--- config.mk ---
export PLATFORM = asap7
export DESIGN_NAME = uart_frame_buffer
export DESIGN_NICKNAME = d
export VERILOG_FILES = /design/src/rtl/uart_pkg.sv /design/src/rtl/uart_gap_timer.sv /design/src/rtl/uart_frame_buffer.sv
export SDC_FILE = /design/constraint.sdc
export NUM_CORES = 1
export LEC_CHECK = 0
export BUFFER_PORTS_ARGS = -buffer_cell BUFx4_ASAP7_75t_R
export CAP_MARGIN = 10
export CELL_PAD_IN_SITES_DETAIL_PLACEMENT = 0
export CELL_PAD_IN_SITES_GLOBAL_PLACEMENT = 1
export CORE_MARGIN = 1.2
export CORE_UTILIZATION = 49
export CORNER = BC
export DETAILED_ROUTE_END_ITERATION = 16
export GPL_TIMING_DRIVEN = 0
export PLACE_DENSITY = 0.84
export SYNTH_ARGS = -nofsm -noshare
export SYNTH_HDL_FRONTEND = slang
export SYNTH_SLANG_ARGS = --single-unit
--- constraint.sdc ---
# times in ps, capacitances in fF
create_clock -name clk -period 488 [get_ports clk]
set_input_delay 73.2 -clock clk [delete_from_list [all_inputs] [get_ports clk]]
set_output_delay 73.2 -clock clk [all_outputs]
set_load 1 [all_outputs]
--- src/rtl/uart_pkg.sv ---
// Shared encodings for the UART frame buffer: FSM states, replay modes and
// the default frame terminator.
package uart_pkg;

  typedef enum logic [1:0] {
    ST_IDLE      = 2'b00,
    ST_RECV      = 2'b01,
    ST_SEND_REQ  = 2'b10,
    ST_SEND_WAIT = 2'b11
  } state_t;

  typedef enum logic [1:0] {
    MODE_ECHO    = 2'b00,
    MODE_REV     = 2'b01,
    MODE_INC     = 2'b10,
    MODE_DISCARD = 2'b11
  } mode_t;

  localparam logic [7:0] DEFAULT_TERM = 8'h0D;

endpackage

--- src/rtl/uart_gap_timer.sv ---
// Inter-byte gap timer: counts enabled idle cycles since the last clear and
// pulses expire on the TIMEOUT-th one. TIMEOUT = 0 never expires.
module uart_gap_timer #(
  parameter int unsigned TIMEOUT = 100000
) (
  input  logic clk,
  input  logic rst_n,
  input  logic clear,
  input  logic enable,
  output logic expire
);

  localparam int unsigned CW = (TIMEOUT > 1) ? $clog2(TIMEOUT) : 1;
  localparam logic [CW-1:0] LAST = CW'(TIMEOUT - 1);

  logic [CW-1:0] count;

  // Saturates at LAST so a disabled or stalled timer never wraps.
  always_ff @(posedge clk or negedge rst_n) begin
    if (!rst_n) begin
      count <= '0;
    end else if (clear) begin
      count <= '0;
    end else if (enable && count != LAST) begin
      count <= count + 1'b1;
    end
  end

  assign expire = (TIMEOUT != 0) && enable && (count == LAST);

endmodule

--- src/rtl/uart_frame_buffer.sv ---
// Frame store-and-forward between UART rx and tx: gathers a frame (full,
// terminator or gap timeout), then replays it as echo/reverse/increment/discard.
module uart_frame_buffer
  import uart_pkg::*;
#(
  parameter int unsigned       DATA_W   = 8,
  parameter int unsigned       DEPTH    = 8,
  parameter int unsigned       ADDR_W   = 3,
  parameter bit                USE_TERM = 1'b1,
  parameter logic [DATA_W-1:0] TERM     = DATA_W'(DEFAULT_TERM),
  parameter int unsigned       TIMEOUT  = 100000
) (
  input  logic              clk,
  input  logic              rst_n,
  input  logic              rx_valid,
  input  logic [DATA_W-1:0] rx_data,
  output logic              tx_start,
  output logic [DATA_W-1:0] tx_data,
  input  logic              tx_done,
  input  logic [1:0]        mode,
  input  logic [ADDR_W-1:0] view_idx,
  output logic [DATA_W-1:0] view_data,
  output logic [ADDR_W:0]   frame_len,
  output logic              busy,
  output logic              overrun,
  output logic [15:0]       frame_count
);

  localparam int unsigned LW = ADDR_W + 1;

  state_t              state, state_nxt;
  mode_t               mode_q;
  logic [DATA_W-1:0]   mem [DEPTH];
  logic [ADDR_W:0]     len;
  logic [ADDR_W-1:0]   ptr;
  logic [ADDR_W-1:0]   rev_idx, tx_idx, wr_addr;
  logic [DATA_W-1:0]   tx_raw;
  logic                is_term, byte_ok, full_next, last_byte;
  logic                expire, closing, store, frame_done, sending;

  assign is_term   = USE_TERM && (rx_data == TERM);
  assign byte_ok   = rx_valid && !is_term;
  assign full_next = (len + 1'b1) == LW'(DEPTH);
  assign last_byte = (LW'(ptr) + 1'b1) == len;
  assign sending   = (state == ST_SEND_REQ) || (state == ST_SEND_WAIT);

  uart_gap_timer #(
    .TIMEOUT(TIMEOUT)
  ) u_gap_timer (
    .clk   (clk),
    .rst_n (rst_n),
    .clear (rx_valid || (state != ST_RECV)),
    .enable((state == ST_RECV) && !rx_valid),
    .expire(expire)
  );

  always_ff @(posedge clk or negedge rst_n) begin
    if (!rst_n) state <= ST_IDLE;
    else        state <= state_nxt;
  end

  always_comb begin
    state_nxt = state;
    case (state)
      ST_IDLE: begin
        if (byte_ok) state_nxt = ST_RECV;
      end
      ST_RECV: begin
        if (rx_valid) begin
          if (is_term || full_next) state_nxt = ST_SEND_REQ;
        end else if (expire) begin
          state_nxt = ST_SEND_REQ;
        end
      end
      ST_SEND_REQ: begin
        state_nxt = (mode_q == MODE_DISCARD) ? ST_IDLE : ST_SEND_WAIT;
      end
      ST_SEND_WAIT: begin
        if (tx_done) state_nxt = last_byte ? ST_IDLE : ST_SEND_REQ;
      end
      default: state_nxt = ST_IDLE;
    endcase
  end

  assign closing    = (state == ST_RECV) && (state_nxt == ST_SEND_REQ);
  assign store      = byte_ok && ((state == ST_IDLE) || (state == ST_RECV));
  assign wr_addr    = (state == ST_IDLE) ? '0 : len[ADDR_W-1:0];
  assign frame_done = ((state == ST_SEND_REQ) && (mode_q == MODE_DISCARD)) ||
                      ((state == ST_SEND_WAIT) && tx_done && last_byte);

  always_ff @(posedge clk or negedge rst_n) begin
    if (!rst_n) begin
      for (int unsigned i = 0; i < DEPTH; i++) mem[i] <= '0;
    end else if (store) begin
      mem[wr_addr] <= rx_data;
    end
  end

  always_ff @(posedge clk or negedge rst_n) begin
    if (!rst_n) begin
      len         <= '0;
      ptr         <= '0;
      mode_q      <= MODE_ECHO;
      overrun     <= 1'b0;
      frame_count <= '0;
    end else begin
      if (store) len <= (state == ST_IDLE) ? LW'(1) : len + 1'b1;
      if (closing) begin
        mode_q <= mode_t'(mode);
        ptr    <= '0;
      end else if ((state == ST_SEND_WAIT) && tx_done && !last_byte) begin
        ptr <= ptr + 1'b1;
      end
      if (rx_valid && sending) overrun <= 1'b1;
      if (frame_done) frame_count <= frame_count + 16'd1;
    end
  end

  // len[ADDR_W-1:0] wraps to 0 for a full power-of-two frame; modulo math still yields len-1-ptr.
  assign rev_idx = len[ADDR_W-1:0] - ptr - 1'b1;
  assign tx_idx  = (mode_q == MODE_REV) ? rev_idx : ptr;
  assign tx_raw  = mem[tx_idx];

  assign tx_start  = (state == ST_SEND_REQ) && (mode_q != MODE_DISCARD);
  assign tx_data   = !sending ? '0 :
                     (mode_q == MODE_INC) ? tx_raw + DATA_W'(1) : tx_raw;
  assign view_data = (LW'(view_idx) < LW'(DEPTH)) ? mem[view_idx] : '0;
  assign frame_len = len;
  assign busy      = (state != ST_IDLE);

endmodule

# Word-level counts from Yosys, hierarchy flattened
# Cells that the tools add are included.
dict set report totals {
  wordCells 95
  regBits 109
  output_inout_bits 39
}
dict set report op_classes {
  mux 26
  bitwise 3
  add_sub_neg 8
  n_reduce_logical 25
  magnitude_cmp 4
  n_eq_ne 14
}
# operator count
set op_table {}
lappend op_table {{64-bit bitwise mux} 1}
lappend op_table {{8-bit two-way mux} 7}
lappend op_table {{8-bit binary-select mux with 3-bit select} 2}
lappend op_table {{17-bit two-way mux} 2}
lappend op_table {{8-bit demux with 3-bit select} 1}
lappend op_table {{17-bit by 1-bit adder with 17-bit output, second input constant} 1}
lappend op_table {{17-bit equality test, second input constant} 1}
lappend op_table {{17-bit inequality test, second input constant} 1}
lappend op_table {{16-bit by 1-bit adder with 16-bit output, second input constant} 1}
lappend op_table {{2-bit two-way mux} 7}
lappend op_table {{1-bit logical AND} 13}
lappend op_table {{4-bit greater-or-equal comparator, second input constant} 3}
lappend op_table {{3-bit two-way mux} 4}
lappend op_table {{3-bit inverter with 4-bit output} 3}
lappend op_table {{2-bit equality test, second input constant} 5}
lappend op_table {{8-bit by 1-bit adder with 8-bit output, second input constant} 1}
lappend op_table {{8-bit by 4-bit equality test with 1-bit output, second input constant} 1}
lappend op_table {{2-bit one-hot mux with 4 select lines} 1}
lappend op_table {{2-bit nonzero test} 3}
lappend op_table {{1-bit logical OR} 5}
lappend op_table {{3-bit by 1-bit adder with 4-bit output, second input constant} 1}
lappend op_table {{4-bit by 1-bit adder with 4-bit output, second input constant} 1}
lappend op_table {{2-bit by 1-bit equality test with 1-bit output, second input constant} 2}
lappend op_table {{4-bit equality test} 1}
lappend op_table {{other kinds (10)} 12}

# Depth between registers and ports, before layout
# Gate-level depths: netlist of run 1.
dict set report depth {
  depth_word 10
  ltp_mapped 13
  depth_no_buf 11
}

# Cells and area by module
# A second synthesis of run 1 with hierarchy kept.
dict set report hier_totals {
  hier_cells 775
  hier_area_um2 105.107
}
# mod cells_each instances seq_area_each_um2 area_each_um2
set modules_own_cells {}
lappend modules_own_cells {uart_frame_buffer 685 1 34.875 91.140}
lappend modules_own_cells {uart_gap_timer 90 1 6.444 13.968}

# Worst setup path after synthesis of run 1
# No wires, ideal clock.
dict set report synth_path {
  kind {register to output}
  start {register len[0] (netlist: frame_len[0])}
  end {output port tx_data[6]}
  slack_ps 99.1
  path_buffers 2
  stages_incl_launch_ff 13
  t_arrival_ps 315.7
  t_required_ps 414.8
  path_cell_list {DFFASRHQNx1 > BUFx6f > INVx6 > NAND2x1 > FAx1 > OR3x1 > BUFx2 > AND2x2 > OR4x1 > AND3x2 > OR4x1 > OR5x1 > OAI21x1}
}
dict set report synth_via {
  elab_chain_len 10
}
# item line
set synth_lines {}
lappend synth_lines {{from (decl)} uart_frame_buffer.sv:34} ;# logic [ADDR_W:0] len;
lappend synth_lines {{from (signal assigned)} uart_frame_buffer.sv:107} ;# if (store) len <= (state == ST_IDLE) ? LW'(1) : len + 1'b1;
lappend synth_lines {{3-bit subtractor *} uart_frame_buffer.sv:120} ;# assign rev_idx = len[ADDR_W-1:0] - ptr - 1'b1;
lappend synth_lines {{3-bit by 1-bit subtractor with 3-bit output *} uart_frame_buffer.sv:120}
lappend synth_lines {{3-bit two-way mux *} uart_frame_buffer.sv:121} ;# assign tx_idx = (mode_q == MODE_REV) ? rev_idx : ptr;
lappend synth_lines {{3-bit inverter with 4-bit output (implied by the code) *} uart_frame_buffer.sv:122} ;# assign tx_raw = mem[tx_idx];
lappend synth_lines {{8-bit binary-select mux with 3-bit select *} uart_frame_buffer.sv:122}
lappend synth_lines {{8-bit two-way mux (implied by the code) * (2 in series)} uart_frame_buffer.sv:122}
lappend synth_lines {{8-bit by 1-bit adder with 8-bit output} uart_frame_buffer.sv:126} ;# (mode_q == MODE_INC) ? tx_raw + DATA_W'(1) : tx_raw;
lappend synth_lines {{8-bit two-way mux *} uart_frame_buffer.sv:126}
lappend synth_lines {{8-bit two-way mux *} uart_frame_buffer.sv:125} ;# assign tx_data = !sending ? '0 :
lappend synth_lines {{to (decl)} uart_frame_buffer.sv:18} ;# output logic [DATA_W-1:0] tx_data,
# Mark *: on every way between the ends. The rest lies on a longest branch, timed or not. The select of a mux whose other input is x is not followed.

# Worst setup path after layout of run 1
# Ends and elaborated chain as after synthesis.

==> results of run 1 <==
-- final timing paths --
path                                    endpoint  depth (start not counted)  slack (ps)            startpoint
setup / recovery                      tx_data[6]                         13          10          frame_len[0]
hold / removal              u_gap_timer.count[2]                          1          38                 rst_n
setup reg to reg           u_gap_timer.count[16]                          8         185  u_gap_timer.count[0]
hold reg to reg                   frame_count[7]                          1          44        frame_count[7]
max in group asynchronous                mem[13]                          1         375                 rst_n
min in group clk                       mode_q[1]                          2          39               mode[1]
-- flip-flops by register name, summed over array words and instances, names as in the netlist --
signal	cells
frame_count	16
state	2
mem	64
u_gap_timer.count	17
overrun	1
mode_q	2
frame_len	4
ptr	3
-- per-layer routing --
metal,up-vias,track usage,part of all wire
M3,495,0.202,0.49
M4,55,0.0147,0.098
M6,0,0,0.0021
M7,-,0,0
M2,4462,0.249,0.38
M1,2895,-,-
M5,3,0.0252,0.025
-- timing repair --
item,4_1_cts,5_1_grt
setup endpoints to repair,4,6
setup buffers,1,9
pin swaps,1,6
gates resized for setup,1,8
hold buffers,0,0
cloned,0,0
-- cell usage after synthesis, drive strengths merged --
| cell | number | share of area |
|---|---|---|
| BUF | 62 | 0.050 |
| XOR2 | 2 | 0.0032 |
| AND2 | 17 | 0.015 |
| AO211 | 1 | 0.0022 |
| OA33 | 2 | 0.0028 |
| OAI21 | 22 | 0.025 |
| FA | 1 | 0.0020 |
| AND3 | 56 | 0.047 |
| AOI21 | 6 | 0.0067 |
| NAND3 | 3 | 0.0046 |
| NOR2 | 58 | 0.049 |
| OA31 | 3 | 0.0063 |
| AO221 | 9 | 0.013 |
| INV | 66 | 0.029 |
| OR5 | 6 | 0.0067 |
| AOI211 | 5 | 0.0084 |
| NOR3 | 3 | 0.0046 |
| AOI221 | 1 | 0.0020 |
| AND5 | 2 | 0.0022 |
| AND4 | 6 | 0.0059 |
| OR4 | 19 | 0.019 |
| OR2 | 18 | 0.016 |
| DFFASRHQN | 109 | 0.40 |
| OR3 | 33 | 0.028 |
| TIEHI | 1 | 0.00042 |
| NAND2 | 71 | 0.060 |
| OA211 | 39 | 0.044 |
| AO21 | 72 | 0.060 |
| OA21 | 56 | 0.055 |
| AO31 | 2 | 0.0045 |
| AO22 | 1 | 0.0013 |
| XNOR2 | 21 | 0.032 |
-- where the power goes --
part           switching, mW  total, mW  internal [mW]
clock                  0.120      0.200         0.0796
combinational          0.626       1.32          0.695
sequential             0.140      0.633          0.492
total                  0.887       2.15           1.27
-- metrics by stage --
| step | hold slack, ps | TNS, ps | instance area, sq um |
|---|---|---|---|
| CTS | 37.6 | 0 | 119 |
| finish | 38.1 | 0 | 120 |
| detailed placement | 43.6 | 0 | 117 |
| floorplan | 42.0 | 0 | 109 |
| global placement | 43.5 | 0 | 117 |
| global route | 36.0 | -1.10 | 120 |
-- critical path, stage by stage, from the launching register on --
cell         delay [ps]
DFFASRHQNx1          45
BUFx6f               20
INVx6                 9
NAND2x1              10
FAx1                 49
OR3x1                28
BUFx4f               18
AND2x4               23
OR4x1                30
AND3x1               18
OR4x1                33
OR5x1                37
OAI21x1               8
BUFx4                20
-- kinds of logic after synthesis --
group                    Yosys count  synth area share
XOR/XNOR                          23            0.0356
AO/OA/AOI/OAI                    219             0.230
other                              1          0.000419
buffers and inverters            128            0.0795
AND/OR/NAND/NOR                  292             0.257
flip-flops                       109             0.395
adder cells (fa/ha/maj)            1           0.00195
-- cell type report --
| cell class | instances | area (sq um) |
|---|---|---|
| clock buffer | 11 | 1.39 |
| tie | 109 | 4.77 |
| tap | 106 | 3.09 |
| clock inverter | 5 | 0.671 |
| buffer | 62 | 5.41 |
| sequential | 109 | 41.3 |
| multi-input combinational | 535 | 55.0 |
| inverter | 66 | 3.08 |
| fill | 1203 | 87.5 |
| timing repair buffer | 57 | 5.73 |
==> results.toml, run 1 <==
[floorplanning]
dieWidth_um = 17.0
design.die.area_sq_um = 289
ios = 56
rows = 53
die_h_um = 17.0
start_util = 0.503
coreArea_sq_um = 208

[route]
drc = 0
dr.first_iter.drc_count = 175
wl_m2_um = 920
wl_m4_um = 236
vias_per_cell = 7.46
num_vias = 7910
dr_wl_m3_um = 1170
wire_per_inst_um = 2.26
final_antenna_net_count = 0
wl_um = 2400
drt-pass1-iter-count = 4

[clock_network]
cts_root_buf = "BUFx4"
clockBufferDepth = 2
clk_pin_slew_worst_paths_ps = 26
clk_latency_ps = 53
cts-htree-levels = 3
cts_tree = "built"
cts_buffers = 9
cts.sinks = 109

[timing]
fmax_ghz = 2.09
skew_ps = 5.25
drv_slew = 0
hold_viol_final = 0
tightest_slew_ps = 250
min_period_over_period = 0.979
period_needed_ps = 478
worst_slack_ps = 10.5
setup_viol = 0
slew-limit-headroom = 0.219

[synthesis]
synth_area_sq_um = 104
yosysWarnings = 1
synth.avg_cell_area_sq_um = 0.135
ys_types = 47
synth-seq-cells = 109
synthCells = 773
synth_seq_area_share = 0.395

[finish]
area_growth_syn_to_layout_pct = 15.2
postLayoutCoreUtil = 0.579
diodes = 0
drive_above_1_share = 0.323
final_cell_mix = "DFFASRHQNx1, TIEHIx1, AO21x1"
fin_cells = 1060
nets = 967

[place]
dp.cells = 1034
dp_hpwl_um = 1770
pre_cts_ws_ps = 54.1
gp_congestion = 0.585
portBuffers = 47

[job]
max_cap_viol_count = 0

[power]
power.total_mw = 2.15
p_leak_nw = 65.2
ir_worst_vdd_mv = 4.66
power_density_nw_per_um2 = 17900

[status]
outcome = "complete, no violations"

[grt]
grt.total_usage = 0.101
first_global_vias = 6921
overflow = 0
grt_pass1_wl_um = 3660
grt_max_degree = 110

[min_path]
min_path_type = "input port to asynchronous set/reset pin"

[critical_path]
cp-end-kind = "primary output"
critPathLaunchType = "flip-flop"
cp.required_ps = 415
worst-path-max-fanout = 10
critical_path_class = "flip-flop to primary output"
critPathArrivalTime_ps = 404
Note: power is estimated with default switching activity, not from simulation.
==> inputs of run 2 (changes only) <==
--- a/config.mk
+++ b/config.mk
@@ -12,6 +12,7 @@
 export CORE_MARGIN = 1.2
 export CORE_UTILIZATION = 49
 export CORNER = BC
+export CTS_CLUSTER_SIZE = 16
 export DETAILED_ROUTE_END_ITERATION = 16
 export GPL_TIMING_DRIVEN = 0
 export PLACE_DENSITY = 0.84
==> constraint.sdc (replaced) <==
# times in ps, capacitances in fF
create_clock -name clk -period 488 [get_ports clk]
set_input_delay 73.2 -clock clk [delete_from_list [all_inputs] [get_ports clk]]
set_output_delay 73.2 -clock clk [all_outputs]
set_load 2 [all_outputs]
==> run 2 against run 1 <==
  * Fmax up 0.95%
  * Critical path type unchanged
  * First-iteration DRC count decreased by 12%
  * Cell area grew 0.27%
  * Die area unchanged
  * Cell count grew 0.28%
  * Worst setup slack better by 4.5 ps
  * Non-clock buffer count is 3 higher
  * Global-route usage unchanged
  * Sequential power about the same
==> results.toml, run 2 (synthesis gave the netlist of run 1 again) <==
[route]
vias_per_cell = 7.44
num_vias = 7909
drt-pass1-iter-count = 4
wire_per_inst_um = 2.26
dr.first_iter.drc_count = 154
final_antenna_net_count = 0
wl_um = 2400
drc = 0

[timing]
hold_viol_final = 0
skew_ps = 5.46
min_period_over_period = 0.969
rsz0062_at_grt = "no"
tns_ps = 0
drv_slew = 0
slew-limit-headroom = 0.215
timing.hold.ws_ps = 38.2
period_needed_ps = 473
setup_viol = 0
tightest_slew_ps = 251
fmax_ghz = 2.11

[critical_path]
cp.required_ps = 415
worst-path-max-fanout = 10
critPathLaunchType = "flip-flop"
critPathArrivalTime_ps = 400
cp-end-kind = "primary output"
critical_path_class = "flip-flop to primary output"

[finish]
area_growth_syn_to_layout_pct = 15.5
fin_cells = 1063
regMostFlops = "mem"
nets = 970
largest_reg_flops = 64
top_regs = "mem (64), u_gap_timer.count (17), frame_count (16)"
drive_above_1_share = 0.326
final_cell_mix = "DFFASRHQNx1, TIEHIx1, AO21x1"
diodes = 0

[grt]
grt_max_degree = 110
grt_pass1_wl_um = 3660
grt.total_usage = 0.101
first_global_vias = 6921
overflow = 0

[power]
ir_worst_vdd_mv = 4.71
power.switching_uw = 902
pwr-share-seq = 0.290
power_density_nw_per_um2 = 18100
intPower_mw = 1.28
comb_power_share = 0.618
switching_share = 0.414
p_leak_nw = 65.5
clkPwrFrac = 0.092

[clock_network]
cts_hold_buf = 0
cts_tree = "built"
cts.sinks = 109
cts-htree-levels = 3
clk_latency_ps = 53
cts_buffers = 9
cts_root_buf = "BUFx4"
clk_pin_slew_worst_paths_ps = 26
clockBufferDepth = 2

[place]
portBuffers = 47
dp_hpwl_um = 1770
gp_congestion = 0.585
dp.cells = 1034

[floorplanning]
ios = 56
rows = 53
dieWidth_um = 17.0
design.die.area_sq_um = 289
die_h_um = 17.0
coreArea_sq_um = 208
start_util = 0.503

[job]
max_cap_viol_count = 0

[min_path]
min_path_type = "input port to asynchronous set/reset pin"

[status]
outcome = "complete, no violations"
## run 2: cell types whose count changed in the layout (fill, tap and decap cells not counted), sizes merged
cell  change
BUF       +3
## run 2: repair_timing
| action | in CTS | in global routing |
|---|---|---|
| gates cloned | 0 | 0 |
| endpoints found under the hold margin | 0 | 0 |
| setup buffers | 1 | 12 |
| setup endpoints to repair | 4 | 6 |
| resized for setup | 1 | 9 |
| pin swaps | 1 | 8 |
## run 2: metrics by stage
stage	setup WS [ps]	total power, mW	util	area, sq um
4_1_cts	3.02	2.12	0.574	119
3_5_place_dp	53.2	1.92	0.563	117
2_1_floorplan	96.6	1.72	-	109
6_report	15.0	2.18	0.581	121
3_3_place_gp	52.8	1.91	0.563	117
5_1_grt	3.68	2.25	0.581	121
## run 2: area by class of cell
type	instances	area [sq um]
Sequential cell	109	41.3
Clock inverter	5	0.671
Clock buffer	11	1.39
Timing Repair Buffer	60	5.99
Fill cell	1202	87.1
Tie cell	109	4.77
Multi-Input combinational cell	535	55.0
Buffer	62	5.41
Inverter	66	3.08
Tap cell	106	3.09
## run 2: power by group through the flow
stage / Sequential [mW] / Clock, mW / Combinational, mW
6_report: 0.633 / 0.200 / 1.35
4_1_cts: 0.629 / 0.202 / 1.29
3_5_place_dp: 0.637 / 0 / 1.28
2_1_floorplan: 0.614 / 0 / 1.10
5_1_grt: 0.639 / 0.211 / 1.40
3_3_place_gp: 0.640 / 0 / 1.27
## run 2: worst max-delay path, stage by stage, from the launching register on
cell	delay (ps)
DFFASRHQNx1	45
BUFx6f	20
INVx6	9
NAND2x2	8
FAx1	28
XOR2x1	20
AND4x2	31
NOR2x2	14
BUFx4f	20
OR4x1	31
AND3x1	18
OR4x1	33
OR5x1	37
OAI21x1	9
BUFx4	21
## run 2: path summary, 6_finish.rpt
path | startpoint | end | slack (ps) | depth (start not counted)
worst max-delay path | frame_len[0] | tx_data[6] | 15 | 14
worst min-delay path | rst_n | u_gap_timer.count[2] | 38 | 1
worst max register to register | u_gap_timer.count[0] | u_gap_timer.count[16] | 185 | 8
worst min register to register | frame_count[7] | frame_count[7] | 44 | 1
max in group asynchronous | rst_n | mem[13] | 374 | 1
min in group clk | mode[1] | mode_q[1] | 39 | 2
## run 2: metal layers
metal	up-vias	wire (um)	GRT usage
M6	0	0	0
M1	2901	-	-
M7	-	0	0
M4	66	227	0.0147
M3	472	1170	0.202
M2	4470	937	0.249
M5	0	63	0.0252
==> inputs of run 3 (changes only) <==
--- a/config.mk
+++ b/config.mk
@@ -5,6 +5,7 @@
 export SDC_FILE = /design/constraint.sdc
 export NUM_CORES = 1
 export LEC_CHECK = 0
+export ABC_AREA = 1
 export BUFFER_PORTS_ARGS = -buffer_cell BUFx4_ASAP7_75t_R
 export CAP_MARGIN = 10
 export CELL_PAD_IN_SITES_DETAIL_PLACEMENT = 0
@@ -15,7 +16,7 @@
 export CTS_CLUSTER_SIZE = 16
 export DETAILED_ROUTE_END_ITERATION = 16
 export GPL_TIMING_DRIVEN = 0
-export PLACE_DENSITY = 0.84
+export PLACE_DENSITY = 0.85
 export SYNTH_ARGS = -nofsm -noshare
 export SYNTH_HDL_FRONTEND = slang
 export SYNTH_SLANG_ARGS = --single-unit
==> run 3 against run 2 <==
  * Sequential share of layout area about the same
  * Utilization decreased by 0.077 points
  * Clock skew fell by 1.3 ps
  * Synthesized area is essentially flat
  * Cell count up 4.0%
  * Fmax grew 1.1%
  * Total power down 4.6%
  * First-iteration DRC count increased by 3.9%
  * Largest power group unchanged
==> results.toml, run 3 <==
[synthesis]
yosysWarnings = 1
synth_seq_area_share = 0.395
synth_area_leaders = "DFFASRHQNx1, AO21x1, NOR2x1, NAND2x1, OA21x2"
synth-simple-area-share = 0.239
synth-seq-cells = 109
synth.most_common_cell = "AO21x1"
ys.flop_type = "DFFASRHQNx1"
synth_fa_ha_area_frac = 0.00195
synth_area_sq_um = 104
synth_comb_area_leader = "compound AO/OA/AOI/OAI gates"
ys_types = 28
synth_compound_area_frac = 0.248
synthCells = 814
synth_top_cell_by_area = "DFFASRHQNx1"
synth.avg_cell_area_sq_um = 0.128
synth_xor_xnor_area_share = 0.0403
async_reset_ff_frac = 1.00
synthTopCellsByCount = "AO21x1, DFFASRHQNx1, NOR2x1"
synth_top_area_share = 0.395

[clock_network]
cts.sinks = 109
cts_hold_buf = 0
clk_latency_ps = 51
clk_pin_slew_worst_paths_ps = 23
cts_buffers = 9
cts-htree-levels = 3
cts_root_buf = "BUFx4"
cts_tree = "built"
clockBufferDepth = 2

[min_path]
min_path_type = "input port to flip-flop"
worstHoldPathCells = 2
holdCritStartpoint = "rx_data[4]"
hold_path_end = "mem[52]"

[finish]
area_growth_syn_to_layout_pct = 15.4
top_regs = "mem (64), u_gap_timer.count (17), frame_count (16)"
multi_input_area_sq_um = 55.4
fillers = 1222
final_cell_mix = "AO21x1, DFFASRHQNx1, TIEHIx1"
layout_commonest_cell = "AO21x1"
diodes = 0
postLayoutCoreUtil = 0.580
nets = 1014
drive_above_1_share = 0.228
regMostFlops = "mem"
regArea_sq_um = 41.3
largest_reg_flops = 64
fin_cells = 1106

[critical_path]
cp-end-kind = "primary output"
r2r_setup_slack_ps = 191
critPathArrivalTime_ps = 395
path_cells = "BUFx6f > INVx2 > NAND2x1 > FAx1 > INVx1 > NAND2x1 > NAND2x2 > BUFx3 > AOI21x1 > OAI21x1 > AOI21x1 > OAI21x1 > NOR2x2 > NAND2x2 > OA21x2 > NOR2x2 > BUFx4"
r2r-end = "frame_count[0]"
worst-path-max-fanout = 6
cpMaxStageDelayCell = "FAx1"
critical_path_class = "flip-flop to primary output"
cp.required_ps = 415
critical_path.max_stage_delay_ps = 47
r2r_start = "ptr[0]"
critPathLaunchType = "flip-flop"
worstRegToRegCells = 9

[power]
ir_worst_vdd_mv = 4.74
p_leak_nw = 61.2
power_density_nw_per_um2 = 17300

[route]
dr.first_iter.drc_count = 160
wire_per_inst_um = 2.07
final_antenna_net_count = 0
wl_m4_um = 206
wl_um = 2290
vias_per_cell = 6.80
drt-pass1-iter-count = 4
dr_wl_m3_um = 1120
num_vias = 7516
drc = 0
wl_m2_um = 907

[timing]
hold_viol_final = 0
timing.hold.ws_ps = 40.3
drv_slew = 0
skew_ps = 4.16
tightest_slew_ps = 247
period_needed_ps = 468
tns_ps = 0
slew-limit-headroom = 0.229
fmax_ghz = 2.14
rsz0062_at_grt = "no"
min_period_over_period = 0.959
setup_viol = 0

[floorplanning]
dieWidth_um = 17.0
rows = 53
ios = 56
coreArea_sq_um = 208
start_util = 0.503
design.die.area_sq_um = 289
die_h_um = 17.0

[grt]
first_global_vias = 6789
grt_pass1_wl_um = 3550
overflow = 0
grt.total_usage = 0.0977
grt_max_degree = 110

[status]
outcome = "complete, no violations"

[place]
dp_hpwl_um = 1720
gp_congestion = 0.574
dp.cells = 1081
portBuffers = 53

[job]
max_cap_viol_count = 0
run 3: cell types whose count changed in the layout (fill, tap and decap cells not counted), moves of 12 or more:
cell and delta:
AO21x1 +92, NOR2x1 +42, OR4x1 -15, OA21x2 -12, OR3x1 -32, AOI21x1 +22, XOR2x2 +22, INVx1 +34
OA211x2 -38, OR2x2 -17, BUFx2 -17, NAND2x1 +13, AND3x1 -18, XNOR2x2 -20
run 3: power breakdown:
part / internal, mW / total, mW / switching (mW)
Sequential: 0.454 / 0.566 / 0.112
Clock: 0.0820 / 0.193 / 0.111
Combinational: 0.582 / 1.32 / 0.740
run 3: cells by family after synthesis:
| kind of cell | Yosys count |
|---|---|
| AO/OA/AOI/OAI | 268 |
| adder cells (fa/ha/maj) | 1 |
| AND/OR/NAND/NOR | 271 |
| other | 1 |
| XOR/XNOR | 26 |
| flip-flops | 109 |
| buffers and inverters | 138 |
run 3: how the worst max path moves through the flow:
stage	start	end	cells past startpoint
after floorplan	frame_len[0]	tx_data[7]	16
after global routing	frame_len[0]	tx_data[6]	17
final	frame_len[0]	tx_data[6]	17
after CTS	frame_len[0]	tx_data[7]	17
after global placement	frame_len[0]	tx_data[7]	17
after detailed placement	frame_len[0]	tx_data[7]	17
run 3: repair_timing:
item                       4_1_cts  5_1_grt
setup buffers                    0       10
resized for setup                0        3
setup endpoints to repair        0        4
run 3: cell type report:
cell class,count,share of cell area
multi-input combinational,566,0.459
sequential,109,0.343
timing repair buffer,63,0.0526
tie,109,0.0395
inverter,101,0.0379
buffer,37,0.0279
tap,106,0.0256
clock buffer,13,0.0131
clock inverter,2,0.00145
run 3: routing by layer:
metal | vias up | track usage | part of all wire
M3 | 393 | 0.196 | 0.49
M2 | 4187 | 0.241 | 0.40
M1 | 2888 | - | -
M6 | 0 | 0 | 0
M5 | 0 | 0.0186 | 0.024
M7 | - | 0 | 0
M4 | 48 | 0.0207 | 0.090
run 3: metrics by stage:
stage	cell area, sq um	power (mW)	worst slack, ps
2_1_floorplan	109	1.65	108
3_3_place_gp	118	1.85	67.8
3_5_place_dp	118	1.86	64.7
4_1_cts	119	2.04	5.55
5_1_grt	121	2.16	0.343
6_report	121	2.08	20.2
run 3: worst max-delay path, delay by kind of cell, from the launching register on:
| kind | cells | cell delay (ps) |
|---|---|---|
| adders and majority gates | 1 | 47 |
| and+or+nand+nor | 6 | 89 |
| AOI/OAI and AO/OA | 5 | 76 |
| DFF | 1 | 45 |
| buffers and inverters | 5 | 81 |
